--- src/rtl/uart_rx_if.sv ---
// Receiver-side bus for uart_rx: line input, rate select, received byte with status, and FSM debug state.
`timescale 1ns/1ps
interface uart_rx_if;
  // rx_done is a strobe with no back-pressure. It is high for exactly one mclk
  // cycle, and data_byte, frame_err and parity_err are valid in that cycle.
  // These outputs then hold until the next completed frame.
  logic [3:0] baud_set;
  logic       rs232_rx;
  logic [7:0] data_byte;
  logic       rx_done;
  logic       frame_err;
  logic       parity_err;
  logic       rx_busy;
  logic [2:0] rx_state;

  modport master (
    input  baud_set, rs232_rx,
    output data_byte, rx_done, frame_err, parity_err, rx_busy, rx_state
  );
  modport slave (
    output baud_set, rs232_rx,
    input  data_byte, rx_done, frame_err, parity_err, rx_busy, rx_state
  );
endinterface

--- src/rtl/uart_rx.sv ---
// 8N1 UART receiver with 16x oversampling and 3-sample majority vote.
// Define UART_RX_PARITY_EN to add an even-parity bit between the data bits and the stop bit.
`timescale 1ns/1ps
module uart_rx #(
  parameter int OSR         = 16,
  parameter int SYNC_STAGES = 2
) (
  input  logic     mclk,
  input  logic     rst_n,
  uart_rx_if.master bus
);

  typedef enum logic [2:0] {S_IDLE, S_START, S_DATA, S_PARITY, S_STOP} state_t;

  localparam logic [3:0] SUB_S0   = 4'(OSR / 2 - 1);
  localparam logic [3:0] SUB_S1   = 4'(OSR / 2);
  localparam logic [3:0] SUB_S2   = 4'(OSR / 2 + 1);
  localparam logic [3:0] SUB_LAST = 4'(OSR - 1);
  localparam int         FW       = $clog2(SYNC_STAGES + 1);

  state_t                 state, state_nxt;
  logic [SYNC_STAGES-1:0] sync_q;
  logic                   rx_s, rx_prev, armed;
  logic [FW-1:0]          flush_cnt;
  logic [8:0]             tdiv_q, div_cnt;
  logic [3:0]             sub_cnt;
  logic [2:0]             bit_cnt;
  logic                   s0, s1, maj, tick, fall;
  logic                   start_det, stop_dec;
  logic [7:0]             shift_q, data_q;
  logic                   done_q, ferr_q, perr_q;

  function automatic logic [8:0] tdiv_of(input logic [3:0] b);
    case (b)
      4'd0:    tdiv_of = 9'd1;
      4'd1:    tdiv_of = 9'd162;
      4'd2:    tdiv_of = 9'd80;
      4'd3:    tdiv_of = 9'd53;
      default: tdiv_of = 9'd325;
    endcase
  endfunction

  assign rx_s = sync_q[SYNC_STAGES-1];
  // armed blocks a line that is already low when reset releases from looking like a start edge.
  assign fall = armed & rx_prev & ~rx_s;
  assign tick = (state != S_IDLE) && (div_cnt == tdiv_q);
  assign maj  = (s0 & s1) | (s0 & rx_s) | (s1 & rx_s);

  always_ff @(posedge mclk or negedge rst_n) begin
    if (!rst_n) begin
      sync_q    <= '1;
      rx_prev   <= 1'b1;
      flush_cnt <= '0;
      armed     <= 1'b0;
    end else begin
      sync_q  <= {sync_q[SYNC_STAGES-2:0], bus.rs232_rx};
      rx_prev <= rx_s;
      if (flush_cnt != FW'(SYNC_STAGES)) flush_cnt <= flush_cnt + 1'b1;
      else if (rx_s)                     armed     <= 1'b1;
    end
  end

  always_ff @(posedge mclk or negedge rst_n) begin
    if (!rst_n) state <= S_IDLE;
    else        state <= state_nxt;
  end

  always_comb begin
    state_nxt = state;
    start_det = 1'b0;
    stop_dec  = 1'b0;
    case (state)
      S_IDLE: begin
        if (fall) begin
          state_nxt = S_START;
          start_det = 1'b1;
        end
      end
      S_START: begin
        if (tick && sub_cnt == SUB_S2 && maj)  state_nxt = S_IDLE;
        else if (tick && sub_cnt == SUB_LAST)  state_nxt = S_DATA;
      end
      S_DATA: begin
        if (tick && sub_cnt == SUB_LAST && bit_cnt == 3'd7)
`ifdef UART_RX_PARITY_EN
          state_nxt = S_PARITY;
`else
          state_nxt = S_STOP;
`endif
      end
      S_PARITY: begin
        if (tick && sub_cnt == SUB_LAST) state_nxt = S_STOP;
      end
      S_STOP: begin
        // Leaving at mid-stop lets a back-to-back start edge be caught.
        if (tick && sub_cnt == SUB_S2) begin
          state_nxt = S_IDLE;
          stop_dec  = 1'b1;
        end
      end
      default: state_nxt = S_IDLE;
    endcase
  end

  always_ff @(posedge mclk or negedge rst_n) begin
    if (!rst_n) begin
      tdiv_q  <= '0;
      div_cnt <= '0;
      sub_cnt <= '0;
      bit_cnt <= '0;
      s0      <= 1'b1;
      s1      <= 1'b1;
      shift_q <= '0;
      data_q  <= '0;
      done_q  <= 1'b0;
      ferr_q  <= 1'b0;
      perr_q  <= 1'b0;
    end else begin
      done_q <= stop_dec;
      if (start_det) begin
        tdiv_q  <= tdiv_of(bus.baud_set);
        div_cnt <= '0;
        sub_cnt <= '0;
        bit_cnt <= '0;
      end else if (state == S_IDLE) begin
        div_cnt <= '0;
        sub_cnt <= '0;
      end else if (tick) begin
        div_cnt <= '0;
        sub_cnt <= sub_cnt + 1'b1;
        if (sub_cnt == SUB_S0) s0 <= rx_s;
        if (sub_cnt == SUB_S1) s1 <= rx_s;
        if (state == S_DATA && sub_cnt == SUB_S2)   shift_q <= {maj, shift_q[7:1]};
        if (state == S_DATA && sub_cnt == SUB_LAST) bit_cnt <= bit_cnt + 1'b1;
`ifdef UART_RX_PARITY_EN
        if (state == S_PARITY && sub_cnt == SUB_S2) perr_q <= maj ^ (^shift_q);
`endif
      end else begin
        div_cnt <= div_cnt + 1'b1;
      end
      if (stop_dec) begin
        data_q <= shift_q;
        ferr_q <= ~maj;
      end
    end
  end

  // Parity is judged at its own bit but published together with the stop decision.
  logic perr_out_q;
  always_ff @(posedge mclk or negedge rst_n) begin
    if (!rst_n)        perr_out_q <= 1'b0;
    else if (stop_dec) perr_out_q <= perr_q;
  end

  assign bus.data_byte  = data_q;
  assign bus.rx_done    = done_q;
  assign bus.frame_err  = ferr_q;
  assign bus.parity_err = perr_out_q;
  assign bus.rx_busy    = (state != S_IDLE);
  assign bus.rx_state   = state;

endmodule

--- src/flat_wrapper.sv ---
// flat-port wrapper written by rule: the top's interface ports become plain ports
module uart_rx_flat 
#(
  parameter int OSR         = 16,
  parameter int SYNC_STAGES = 2
)
  (mclk, rst_n, bus_baud_set, bus_rs232_rx, bus_data_byte, bus_rx_done, bus_frame_err, bus_parity_err, bus_rx_busy, bus_rx_state);
  uart_rx_if bus_i ();
  input  logic mclk;
  input  logic rst_n;
  input wire logic [$bits(bus_i.baud_set)-1:0] bus_baud_set;
  input wire logic [$bits(bus_i.rs232_rx)-1:0] bus_rs232_rx;
  output wire logic [$bits(bus_i.data_byte)-1:0] bus_data_byte;
  output wire logic [$bits(bus_i.rx_done)-1:0] bus_rx_done;
  output wire logic [$bits(bus_i.frame_err)-1:0] bus_frame_err;
  output wire logic [$bits(bus_i.parity_err)-1:0] bus_parity_err;
  output wire logic [$bits(bus_i.rx_busy)-1:0] bus_rx_busy;
  output wire logic [$bits(bus_i.rx_state)-1:0] bus_rx_state;
  assign bus_i.baud_set = bus_baud_set;
  assign bus_i.rs232_rx = bus_rs232_rx;
  assign bus_data_byte = bus_i.data_byte;
  assign bus_rx_done = bus_i.rx_done;
  assign bus_frame_err = bus_i.frame_err;
  assign bus_parity_err = bus_i.parity_err;
  assign bus_rx_busy = bus_i.rx_busy;
  assign bus_rx_state = bus_i.rx_state;
  uart_rx #(.OSR(OSR), .SYNC_STAGES(SYNC_STAGES)) u_core (.mclk(mclk), .rst_n(rst_n), .bus(bus_i));
endmodule
--- config.mk ---
export PLATFORM = ihp-sg13g2
export DESIGN_NAME = uart_rx_flat
export DESIGN_NICKNAME = d
export VERILOG_FILES = /design/src/rtl/uart_rx_if.sv /design/src/rtl/uart_rx.sv /design/src/flat_wrapper.sv
export SDC_FILE = /design/constraint.sdc
export NUM_CORES = 1
export LEC_CHECK = 0
export ABC_AREA = 1
export BUFFER_PORTS_ARGS = -buffer_cell sg13g2_buf_2
export CAP_MARGIN = 30
export CORE_MARGIN = 20
export CORE_UTILIZATION = 50
export DETAILED_ROUTE_END_ITERATION = 16
export GPL_TIMING_DRIVEN = 1
export PLACE_DENSITY = 0.71
export SLEW_MARGIN = 40
export SYNTH_ARGS = -nofsm -noshare
export SYNTH_HDL_FRONTEND = slang
export SYNTH_SLANG_ARGS = --single-unit
export TNS_END_PERCENT = 1
--- constraint.sdc ---
create_clock -name mclk -period 1.97 [get_ports mclk]
set_input_delay 0.0985 -clock mclk [delete_from_list [all_inputs] [get_ports mclk]]
set_output_delay 0.0985 -clock mclk [all_outputs]
set_load 0.005 [all_outputs]
==> results by group, run 1 <==
Power
  • Internal: 1.87 mW
  • Comb power frac: 14.5%
  • Worst VDD drop: 8.35 mV
  • Sequential power share: 68.7%
  • Net Sw Frac: 20.6%
  • Net Switching: 484 uW
  • Clock share of power: 16.7%
  • Pwr per Cell Area: 503 mW/mm2
  • Static leakage: 227 nW

Placed design
  • Port buffer count: 20
  • Detail Placement HPWL: 4.77 mm
  • Dpl ws: 0.469 ns
  • Placed Cells: 290
  • Placer's final routability congestion estimate: 0.491

Setup path
  • Critical path buffers and inverters: 4
  • Slowest library cell on the worst path: dfrbpq_1
  • CP max FO: 8
  • Crit-path cells: inv_8 -> nand2_2 -> nand2_2 -> nor3_2 -> nand2_2 -> inv_4 -> nand2_2 -> nor2b_2 -> buf_1 -> buf_1 -> nand2_1 -> o21ai_1
  • Most used cell, CP: nand2_2
  • Worst path required time: 2.07 ns
  • CP Capture Type: register
  • CP top delay family: simple AND/OR/NAND/NOR gates
  • R2R Path Start: u_core.bus.rx_state[2]
  • Critical Path AT: 1.60 ns
  • Startpoint Class: register
  • Crit path depth: 12
  • R2r setup slk: 0.47 ns
  • Critical path class: reg2reg
  • RR Endpoint: u_core.shift_q[1]
  • FF-to-FF path depth: 12
  • Critical path's largest stage delay: 0.26 ns

Routing
  • Post-Route WL: 6.05 mm
  • Top layer used by detailed routing: Metal4
  • Metal3 WL: 2.83 mm
  • Metal2 WL: 3.13 mm
  • Initial DRC Count: 74
  • First drt pass iteration count: 4
  • Residual DRC count: 0
  • Routed vias: 1700
  • Antenna viol nets, final: 0
  • Post-DR vias/cell: 5.59
  • Wirelength per Cell: 19.9 um
  • Metal4 wire length: 97 um

Timing
  • Slew HR: 89.5%
  • Final clock period utilization by the worst path: 76.0%
  • Final setup vio count: 0
  • Post-route clock skew: 0.00227 ns
  • RSZ-0062 raised after global routing: no
  • Tmin final: 1.50 ns
  • Pins over their fanout limit: 0
  • Fmax: 668 MHz
  • Fin Setup TNS: 0 ns
  • WHS: 0.0538 ns
  • Slew Viols, Final: 0
  • Final hold vios: 0
  • Final worst setup slack: 0.472 ns
  • Worst slew pin tran: 0.262 ns

Yosys
  • Mapped Avg Cell Area: 16.4 um2
  • Cell Area, Synth: 0.00429 mm2
  • Dominant cells by area after synthesis: dfrbpq_1 59%, nand2_1 8.1%, o21ai_1 5.5%
  • Synth Warn #: 1
  • Cell count after synthesis: 261
  • Synth top area share: 59.4%
  • Synth cell types: 27
  • Post-synthesis sequential area ratio: 59.4%
  • Synth Register Bits: 52
  • Synthesized Nets: 268
  • Largest area contributor in the netlist: dfrbpq_1

Cells and area
  • Area growth syn-to-layout: 9.01%
  • # fillers: 440
  • Fraction of layout cells with a size suffix above 1: 14.1%
  • Multi-input logic area: 0.00141 mm2
  • ANT cells: 0
  • Non-Filler Instances: 304
  • NumNets Final: 309
  • Register area: 0.00255 mm2

Min path
  • Hold WC Path Type: in2reg
  • Hold path depth: 3
  • HP Start: bus_baud_set[0]
  • Hold path endpoint: u_core.tdiv_q[2]

Floorplanning
  • Site row count: 23
  • Starting density of the core: 53.6%
  • # IOs: 22
  • Chip height: 133 um
  • Die ar.: 0.0176 mm2
  • Die Width: 133 um
  • Num tapcells: 0
  • Core region area: 0.00801 mm2

GRT
  • Gr ovfl total: 0
  • Largest net degree at the start of global routing: 9
  • Initial antenna violation count: 0
  • First-pass GRT wire length: 9.73 mm
  • Number of global-route vias before repair: 1711
  • Total GRT Usage: 4.98%

Clock tree
  • Root Buffer: buf_4
  • Clock tree buffer depth: 2
  • CTS tree: done
  • H-tree depth: 3
  • Post-CTS setup repair buffer count: 0
  • CTS Buf Count: 9
  • Clock transition at the registers of the reported paths: 0.05 ns
  • Clock latency on the worst-skew pair: 0.23 ns
  • Post-CTS sizing: 0
  • Clock sinks: 52
  • Hold Buf Count CTS: 1

Status
  • Status: finished clean

Flow run
  • Maxcap violations: 0
## worst max-delay path by stage
stage,startpoint,endpoint,slack [ns]
6_report,u_core.bus.rx_state[2],u_core.shift_q[1],0.47
5_1_grt,u_core.bus.rx_state[0],u_core.shift_q[3],0.35
4_1_cts,u_core.bus.rx_state[0],u_core.shift_q[1],0.46
3_5_place_dp,u_core.bus.rx_state[0],u_core.shift_q[0],0.47
3_3_place_gp,u_core.bus.rx_state[0],u_core.shift_q[1],0.57
2_1_floorplan,u_core.bus.rx_state[2],u_core.bus.frame_err,0.78
## power by group through the flow
stage          sequential [mW]  clock [mW]  combinational, mW
2_1_floorplan             1.62           0              0.241
3_3_place_gp              1.64           0              0.336
3_5_place_dp              1.64           0              0.342
4_1_cts                   1.62       0.407              0.344
5_1_grt                   1.62       0.446              0.387
6_report                  1.62       0.394              0.341
## cell usage after synthesis, drive strengths merged
cell type	n
nor2b	1
a21oi	6
nor4	2
mux2	2
nand2b	2
inv	44
nand2	53
nor3	17
tielo	1
buf	5
nor2	26
a21o	2
a22oi	3
dfrbpq	52
nand4	1
o21ai	26
xor2	2
xnor2	5
nand3	11
## registers in the layout, indices dropped and copies added (netlist names)
name	count
u_core.tdiv_q	7
u_core.rx_prev	1
u_core.bus.data_byte	8
u_core.s0	1
u_core.armed	1
u_core.shift_q	8
u_core.bus.rx_done	1
u_core.s1	1
u_core.bus.rx_state	3
u_core.bit_cnt	3
u_core.div_cnt	9
u_core.sub_cnt	4
u_core.flush_cnt	2
u_core.bus.frame_err	1
u_core.sync_q	2
## worst reg2reg max path, stage delays in order, from the launching register on
cell	delay, ns
dfrbpq_1	0.26
inv_8	0.04
nand2_2	0.08
nand2_2	0.07
nor3_2	0.12
nand2_2	0.12
inv_4	0.05
nand2_2	0.08
nor2b_2	0.12
buf_1	0.14
buf_1	0.17
nand2_1	0.08
o21ai_1	0.05
## cells in the final DEF (no fill, tap or decap)
master and instances:
xnor2_1 5, dfrbpq_1 52, nor2_1 25, o21ai_1 26, inv_8 1, a21oi_1 6, a22oi_1 3, nand2_2 5
a21o_1 2, buf_2 22, inv_4 1, nor3_1 16, nor2_2 1, buf_1 12, mux2_1 1, nor3_2 1
tielo 1, nor2b_2 1, nor4_1 2, nand3_1 11, buf_4 9, xor2_1 2, inv_1 45, nand2_1 48
nand4_1 1, nand2b_1 2, inv_2 1, mux2_2 1, dlygate4sd3_1 1
## stage by stage
| stage | instance area (um2) | utilization (%) | power (mW) |
|---|---|---|---|
| floorplan | 4290 | - | 1.86 |
| detailed placement | 4510 | 56.3 | 1.98 |
| finish | 4680 | 58.4 | 2.35 |
| global placement | 4510 | 56.3 | 1.97 |
| global route | 4680 | 58.4 | 2.46 |
| CTS | 4680 | 58.4 | 2.37 |
## per-layer routing
| layer | up-vias | GRT usage, % |
|---|---|---|
| Metal1 | 951 | - |
| Metal3 | 15 | 8.49 |
| Metal2 | 734 | 11.7 |
| Metal4 | 0 | 0.107 |
| Metal5 | - | 0 |
## final cells by class
class / instances / share of cell area [%]
flip-flops and latches: 52 / 54.5
multi-input cells: 159 / 30.1
repair buffers: 35 / 6.48
inverters: 44 / 5.55
clock buffers: 9 / 2.79
clock inverters: 4 / 0.465
tie cells: 1 / 0.155
## cells by family (layout without fill, tap and decap cells)
family                 count (synthesis)  in the layout  share of synthesized area (%)
AND/OR/NAND/NOR                      113            113                           21.4
flip-flops                            52             52                           59.4
buffers and inverters                 49             92                           7.65
AO/OA/AOI/OAI                         37             37                           8.12
XOR/XNOR                               7              7                           2.37
multiplexers                           2              2                          0.888
other                                  1              1                          0.169
Note: power is estimated with default switching activity, not from simulation.
==> run 2: changes to the inputs <==
Settings changed: ABC_AREA 1 to 0, PLACE_DENSITY 0.71 to 0.74.
Clock period 1.97 ns to 1.2 ns, I/O delays scaled along.
==> run 2 against run 1 <==
Net effect:
- the flow now finishes with violations (negative setup slack)
- global-route usage up 0.43 points
- sequential share of layout area decreased by 2.7 points
- register-to-register slack worse by 0.52 ns
- highest routed layer unchanged
==> results by group, run 2 <==
Status
  • Status: complete, but fails checks
  • Failing checks: negative setup slack

Power
  • Pwr per Cell Area: 760 mW/mm2 (+51%)
  • Static leakage: 220 nW (-2.7%)
  • Worst VDD drop: 23.2 mV (+180%)

Timing
  • Slew Viols, Final: 0 (unchanged)
  • Final worst setup slack: -0.0474 ns (-0.520 ns)
  • Final clock period utilization by the worst path: 104% (+28 points)
  • Tmin final: 1.25 ns (-0.250 ns)
  • Post-route clock skew: 0.00549 ns (+0.00322 ns)
  • Final hold vios: 0 (unchanged)
  • Worst slew pin tran: 0.250 ns (-0.0121 ns)
  • Fin Setup TNS: -0.365 ns (-0.365 ns)
  • Pins over their fanout limit: 0 (unchanged)
  • Fmax: 802 MHz (+20%)
  • Final setup vio count: 11 (+11)
  • RSZ-0062 raised after global routing: yes
  • Slew HR: 90.0% (+0.48 points)

GRT
  • Gr ovfl total: 0 (unchanged)
  • Largest net degree at the start of global routing: 9 (unchanged)
  • First-pass GRT wire length: 10.6 mm (+9.4%)
  • Number of global-route vias before repair: 1770 (+3.4%)
  • Total GRT Usage: 5.42% (+0.43 points)
  • Initial antenna violation count: 0 (unchanged)

Clock tree
  • CTS tree: done
  • Clock transition at the registers of the reported paths: 0.05 ns (about the same)
  • Clock sinks: 52 (unchanged)
  • H-tree depth: 3 (unchanged)
  • CTS Buf Count: 9 (unchanged)
  • Root Buffer: buf_4
  • Clock latency on the worst-skew pair: 0.23 ns (about the same)
  • Clock tree buffer depth: 2 (unchanged)

Cells and area
  • Register area: 0.00255 mm2 (+0.14%)
  • Fraction of layout cells with a size suffix above 1: 20.3% (+6.1 points)
  • Non-Filler Instances: 276 (-9.2%)
  • Post-route cell area: 0.00493 mm2 (+5.4%)
  • Commonest non-fill, non-tap cells in the layout: 50 x dfrbpq_1, 31 x buf_2, 25 x buf_1
  • Final core occ: 61.9% (+3.5 points)
  • ANT cells: 0 (unchanged)
  • Most flop-heavy register: u_core.div_cnt
  • NumNets Final: 281 (-9.1%)
  • Commonest non-fill, non-tap cell in the layout: dfrbpq_1
  • Area growth syn-to-layout: 16.2%
  • # fillers: 384 (-13%)
  • Multi-input logic area: 0.00155 mm2 (+10%)
  • Number of flip-flops in the largest register: 9 (unchanged)

Setup path
  • CP Capture Type: register
  • Startpoint Class: register
  • Critical path buffers and inverters: 3 (-1)
  • Most used cell, CP: buf_2
  • CP max FO: 4 (-4)
  • Critical path's largest stage delay: 0.20 ns (-0.06 ns)
  • Worst path required time: 1.32 ns (-0.75 ns)
  • Critical path class: reg2reg
  • Critical Path AT: 1.36 ns (-0.24 ns)
  • Crit-path cells: xor2_1 -> nor4_2 -> buf_2 -> nand4_1 -> buf_2 -> buf_8 -> o21ai_1 -> a21oi_1
  • CP top delay family: buffers and inverters
  • Slowest library cell on the worst path: dfrbpq_2

Routing
  • Routed vias: 1640 (-3.5%)
  • Initial DRC Count: 62 (-16%)
  • Post-Route WL: 6.47 mm (+6.8%)
  • First drt pass iteration count: 4 (unchanged)
  • Wirelength per Cell: 23.4 um (+18%)
  • Post-DR vias/cell: 5.94 (+6.3%)
  • Antenna viol nets, final: 0 (unchanged)
  • Residual DRC count: 0 (unchanged)

Yosys
  • Synth cell types: 30 (+11%)
  • Synth Register Bits: 52 (unchanged)
  • Top-count cell post-synth: dfrbpq_1
  • Synth Warn #: 1 (unchanged)
  • Mux share of post-synthesis cell area: 9.40% (+8.5 points)
  • Synth top area share: 60.0% (+0.63 points)
  • Post-synth top cells: 52 x dfrbpq_1, 22 x mux2_1, 20 x nor2_1, 16 x inv_1
  • Xor/xnor share of the synthesized area: 6.15% (+3.8 points)
  • Post-synthesis sequential area ratio: 60.0% (+0.63 points)
  • Main combinational cell family by area after synthesis: simple AND/OR/NAND/NOR gates
  • Main synth FF type: dfrbpq_1
  • Cell Area, Synth: 0.00425 mm2 (-1.1%)
  • Synthesized Nets: 214 (-20%)
  • Simple-gate share of the synthesized area: 15.6% (-5.8 points)
  • Cell count after synthesis: 207 (-21%)
  • Dominant cells by area after synthesis: dfrbpq_1 60%, mux2_1 9.4%, xor2_1 4.4%
  • Largest area contributor in the netlist: dfrbpq_1
  • Complex-gate fraction of the synthesized area: 5.00% (-3.1 points)
  • Mapped Avg Cell Area: 20.5 um2 (+25%)

Placed design
  • Detail Placement HPWL: 4.86 mm (+1.9%)
  • Dpl ws: -0.0670 ns (-0.536 ns)
  • Placed Cells: 258 (-11%)
  • Dpl cell area: 0.00468 mm2 (+3.7%)
  • Placer's final routability congestion estimate: 0.477 (-2.8%)
  • Port buffer count: 20 (unchanged)

Floorplanning
  • Chip height: 132 um (-0.37%)
  • Starting density of the core: 53.3% (-0.29 points)
  • Core region area: 0.00797 mm2 (-0.52%)
  • Die ar.: 0.0175 mm2 (-0.74%)
  • Num tapcells: 0 (unchanged)
  • # IOs: 22 (unchanged)
  • Site row count: 23 (unchanged)
  • Die Width: 132 um (-0.37%)

Flow run
  • Maxcap violations: 0 (unchanged)

Min path
  • Hold WC Path Type: in2reg
[run 2: cell type report]
cell class | instances | share of cell area (%)
clock buffer | 9 | 2.65
clock inverter | 4 | 0.442
inverter | 16 | 1.77
multi-input combinational | 132 | 31.5
sequential | 52 | 51.7
tie | 1 | 0.147
timing repair buffer | 62 | 11.7
[run 2: metal layers]
metal | vias up | GRT usage, % | wire (um)
Metal5 | - | 0 | 0
Metal4 | 0 | 0 | 140
Metal3 | 23 | 9.10 | 2920
Metal2 | 738 | 13.0 | 3410
Metal1 | 879 | - | -
[run 2: through the flow]
step / hold slack, ns / total power, mW
2_1_floorplan: 0.111 / 2.90
3_3_place_gp: 0.168 / 3.08
3_5_place_dp: 0.176 / 3.10
4_1_cts: 0.000451 / 3.76
5_1_grt: 0.0110 / 3.89
6_report: 0.0180 / 3.75
[run 2: logic make-up (layout without fill, tap and decap cells)]
| kind of cell | after synthesis | after routing |
|---|---|---|
| DFF | 52 | 52 |
| buffers and inverters | 22 | 91 |
| xor gates and xnor gates | 18 | 18 |
| muxes | 22 | 22 |
| and+or+nand+nor | 69 | 69 |
| other | 1 | 1 |
| AOI/OAI and AO/OA | 23 | 23 |
[run 2: power by group]
| part | switching [mW] | internal (mW) |
|---|---|---|
| Combinational | 0.244 | 0.222 |
| Sequential | 0.0851 | 2.54 |
| Clock | 0.367 | 0.287 |
[run 2: final timing paths]
kind / startpoint / end / slack (ns) / cells after the start
max: u_core.tdiv_q[8] / u_core.sub_cnt[2] / -0.05 / 8
min: bus_baud_set[1] / u_core.tdiv_q[4] / 0.02 / 3
max reg2reg: u_core.tdiv_q[8] / u_core.sub_cnt[2] / -0.05 / 8
min reg2reg: u_core.sync_q[0] / u_core.sync_q[1] / 0.21 / 0
max in group asynchronous: rst_n / u_core.bit_cnt[2] / 0.79 / 3
min in group asynchronous: rst_n / u_core.shift_q[6] / 0.05 / 1
[run 2: repair_timing]
action,CTS,global route
gates cloned,0,0
setup buffers,1,3
hold buffers,1,0
pin swaps,9,8
endpoints found under the setup margin,24,41
resized for setup,6,9
endpoints found under the hold margin,1,0
[run 2: worst register-to-register path, stage delays in order, from the launching register on]
cell      delay, ns
dfrbpq_2       0.20
xor2_1         0.11
nor4_2         0.17
buf_2          0.13
nand4_1        0.14
buf_2          0.13
buf_8          0.08
o21ai_1        0.10
a21oi_1        0.08
==> run 3: changes to the inputs <==
Settings changed: PLACE_DENSITY 0.74 to 0.71.
Clock period 1.2 ns to 1.25 ns, I/O delays scaled along.
==> run 3 against run 2 <==
Net effect:
- the flow now finishes without violations
- sequential share of layout area grew 0.34 points
- final area shrank 0.59%
- critical path depth shrank 1
- hold slack gained 0.0060 ns
- clock-buffer cell count is the same
- global-route usage shrank 0.25 points
- final cell count shrank 0.72%
- first-iteration DRC count grew 40%
- die area is the same
- largest cell class unchanged
==> results by group, run 3 (synthesis results as in run 2) <==
Cells and area
  • Commonest non-fill, non-tap cells in the layout: 49 x dfrbpq_1, 30 x buf_2, 25 x buf_1
  • Fraction of layout cells with a size suffix above 1: 19.3% (-0.95 points)
  • Number of flip-flops in the largest register: 9 (unchanged)
  • ANT cells: 0 (unchanged)
  • Most flop-heavy register: u_core.div_cnt
  • Area growth syn-to-layout: 15.5%
  • Commonest non-fill, non-tap cell in the layout: dfrbpq_1
  • NumNets Final: 279 (-0.71%)
  • Final core occ: 61.5% (-0.36 points)
  • # fillers: 395 (+2.9%)

Routing
  • Routed vias: 1580 (-3.7%)
  • Initial DRC Count: 87 (+40%)
  • First drt pass iteration count: 4 (unchanged)
  • Residual DRC count: 0 (unchanged)
  • Post-Route WL: 6.24 mm (-3.4%)
  • Wirelength per Cell: 22.8 um (-2.7%)
  • Post-DR vias/cell: 5.77 (-3.0%)
  • Antenna viol nets, final: 0 (unchanged)

Clock tree
  • Clock sinks: 52 (unchanged)
  • Clock latency on the worst-skew pair: 0.23 ns (about the same)
  • Clock transition at the registers of the reported paths: 0.05 ns (about the same)
  • H-tree depth: 3 (unchanged)
  • CTS Buf Count: 9 (unchanged)
  • Root Buffer: buf_4
  • Clock tree buffer depth: 2 (unchanged)
  • CTS tree: done

GRT
  • First-pass GRT wire length: 10.2 mm (-4.0%)
  • Largest net degree at the start of global routing: 9 (unchanged)
  • Initial antenna violation count: 0 (unchanged)
  • Number of global-route vias before repair: 1704 (-3.7%)
  • Total GRT Usage: 5.17% (-0.25 points)
  • Gr ovfl total: 0 (unchanged)

Placed design
  • Placer's final routability congestion estimate: 0.486 (+2.0%)
  • Detail Placement HPWL: 4.76 mm (-2.1%)
  • Dpl ws: -0.0208 ns (+0.0462 ns)
  • Port buffer count: 20 (unchanged)

Setup path
  • Critical path class: reg2reg
  • CP Capture Type: register
  • CP max FO: 5 (+1)
  • FF-to-FF path depth: 7 (-1)
  • Critical Path AT: 1.32 ns (-0.04 ns)
  • Startpoint Class: register
  • Worst path required time: 1.35 ns (+0.03 ns)

Flow run
  • Maxcap violations: 0 (unchanged)

Timing
  • Final worst setup slack: 0.0275 ns (+0.0749 ns)
  • RSZ-0062 raised after global routing: yes
  • Tmin final: 1.22 ns (-0.0249 ns)
  • WHS: 0.0240 ns (+0.00598 ns)
  • Final hold vios: 0 (unchanged)
  • Final clock period utilization by the worst path: 97.8% (-6.1 points)
  • Post-route clock skew: 0.00779 ns (+0.00229 ns)
  • Slew HR: 89.8% (-0.23 points)
  • Fmax: 818 MHz (+2.0%)
  • Slew Viols, Final: 0 (unchanged)
  • Final setup vio count: 0 (-11)
  • Worst slew pin tran: 0.256 ns (+0.00586 ns)
  • Pins over their fanout limit: 0 (unchanged)

Floorplanning
  • Starting density of the core: 53.3% (unchanged)
  • Core region area: 0.00797 mm2 (unchanged)
  • Die ar.: 0.0175 mm2 (unchanged)
  • # IOs: 22 (unchanged)
  • Site row count: 23 (unchanged)
  • Num tapcells: 0 (unchanged)
  • Chip height: 132 um (unchanged)
  • Die Width: 132 um (unchanged)

Power
  • Total power: 3.58 mW (-4.4%)
  • Static leakage: 221 nW (+0.12%)
  • Pwr per Cell Area: 730 mW/mm2 (-3.9%)
  • Worst VDD drop: 7.96 mV (-66%)

Min path
  • Hold WC Path Type: in2reg
  • Hold path depth: 3 (unchanged)

Status
  • Status: finished clean
[run 3: cell types whose count changed in the layout (fill, tap and decap cells not counted)]
cell | previous run | this run
buf_2 | 31 | 30
buf_4 | 11 | 10
dfrbpq_1 | 50 | 49
dfrbpq_2 | 2 | 3
nand2_1 | 9 | 11
nand2_2 | 2 | 0
[run 3: worst paths after layout]
path / endpoint / slack, ns / startpoint
worst max-delay path: u_core.bit_cnt[2] / 0.03 / u_core.div_cnt[6]
worst min-delay path: u_core.tdiv_q[5] / 0.02 / bus_baud_set[0]
worst max register to register: u_core.bit_cnt[2] / 0.03 / u_core.div_cnt[6]
worst min register to register: u_core.sync_q[1] / 0.20 / u_core.sync_q[0]
max in group asynchronous: u_core.shift_q[2] / 0.79 / rst_n
min in group asynchronous: u_core.sync_q[1] / 0.06 / rst_n
[run 3: critical path, stage by stage, from the launching register on]
cell	delay, ns
dfrbpq_2	0.20
xor2_1	0.11
nor4_2	0.18
buf_2	0.13
nand4_1	0.13
buf_2	0.13
or3_1	0.13
a21oi_1	0.08
[run 3: power breakdown]
part	internal [mW]	switching, mW
clock network	0.275	0.341
logic	0.216	0.240
registers	2.44	0.0710
[run 3: what timing repair did]
item,4_1_cts,5_1_grt
endpoints found under the hold margin,1,0
resized for setup,3,10
hold buffers,1,0
endpoints found under the setup margin,7,36
pin swaps,2,2
setup buffers,0,2
[run 3: cell type report]
type	instances	area, um2	share of cell area (%)
Timing Repair Buffer	60	555	11.3
Clock buffer	9	131	2.66
Tie cell	1	7.26	0.148
Multi-Input combinational cell	132	1550	31.6
Inverter	16	87.1	1.78
Sequential cell	52	2550	52.1
Clock inverter	4	21.8	0.444
[run 3: per-stage QoR]
| stage | TNS, ns | cell area [um2] | instances |
|---|---|---|---|
| 2_1_floorplan | 0 | 4250 | 207 |
| 3_3_place_gp | -0.0134 | 4670 | 258 |
| 3_5_place_dp | -0.0208 | 4670 | 258 |
| 4_1_cts | 0 | 4840 | 272 |
| 5_1_grt | -0.550 | 4900 | 274 |
| 6_report | 0 | 4900 | 274 |
[run 3: per-layer routing]
| metal | track usage [%] | routed length [um] | vias to the layer above |
|---|---|---|---|
| Metal1 | - | - | 878 |
| Metal2 | 13.1 | 3410 | 689 |
| Metal5 | 0 | 0 | - |
| Metal3 | 8.21 | 2730 | 13 |
| Metal4 | 0 | 102 | 0 |
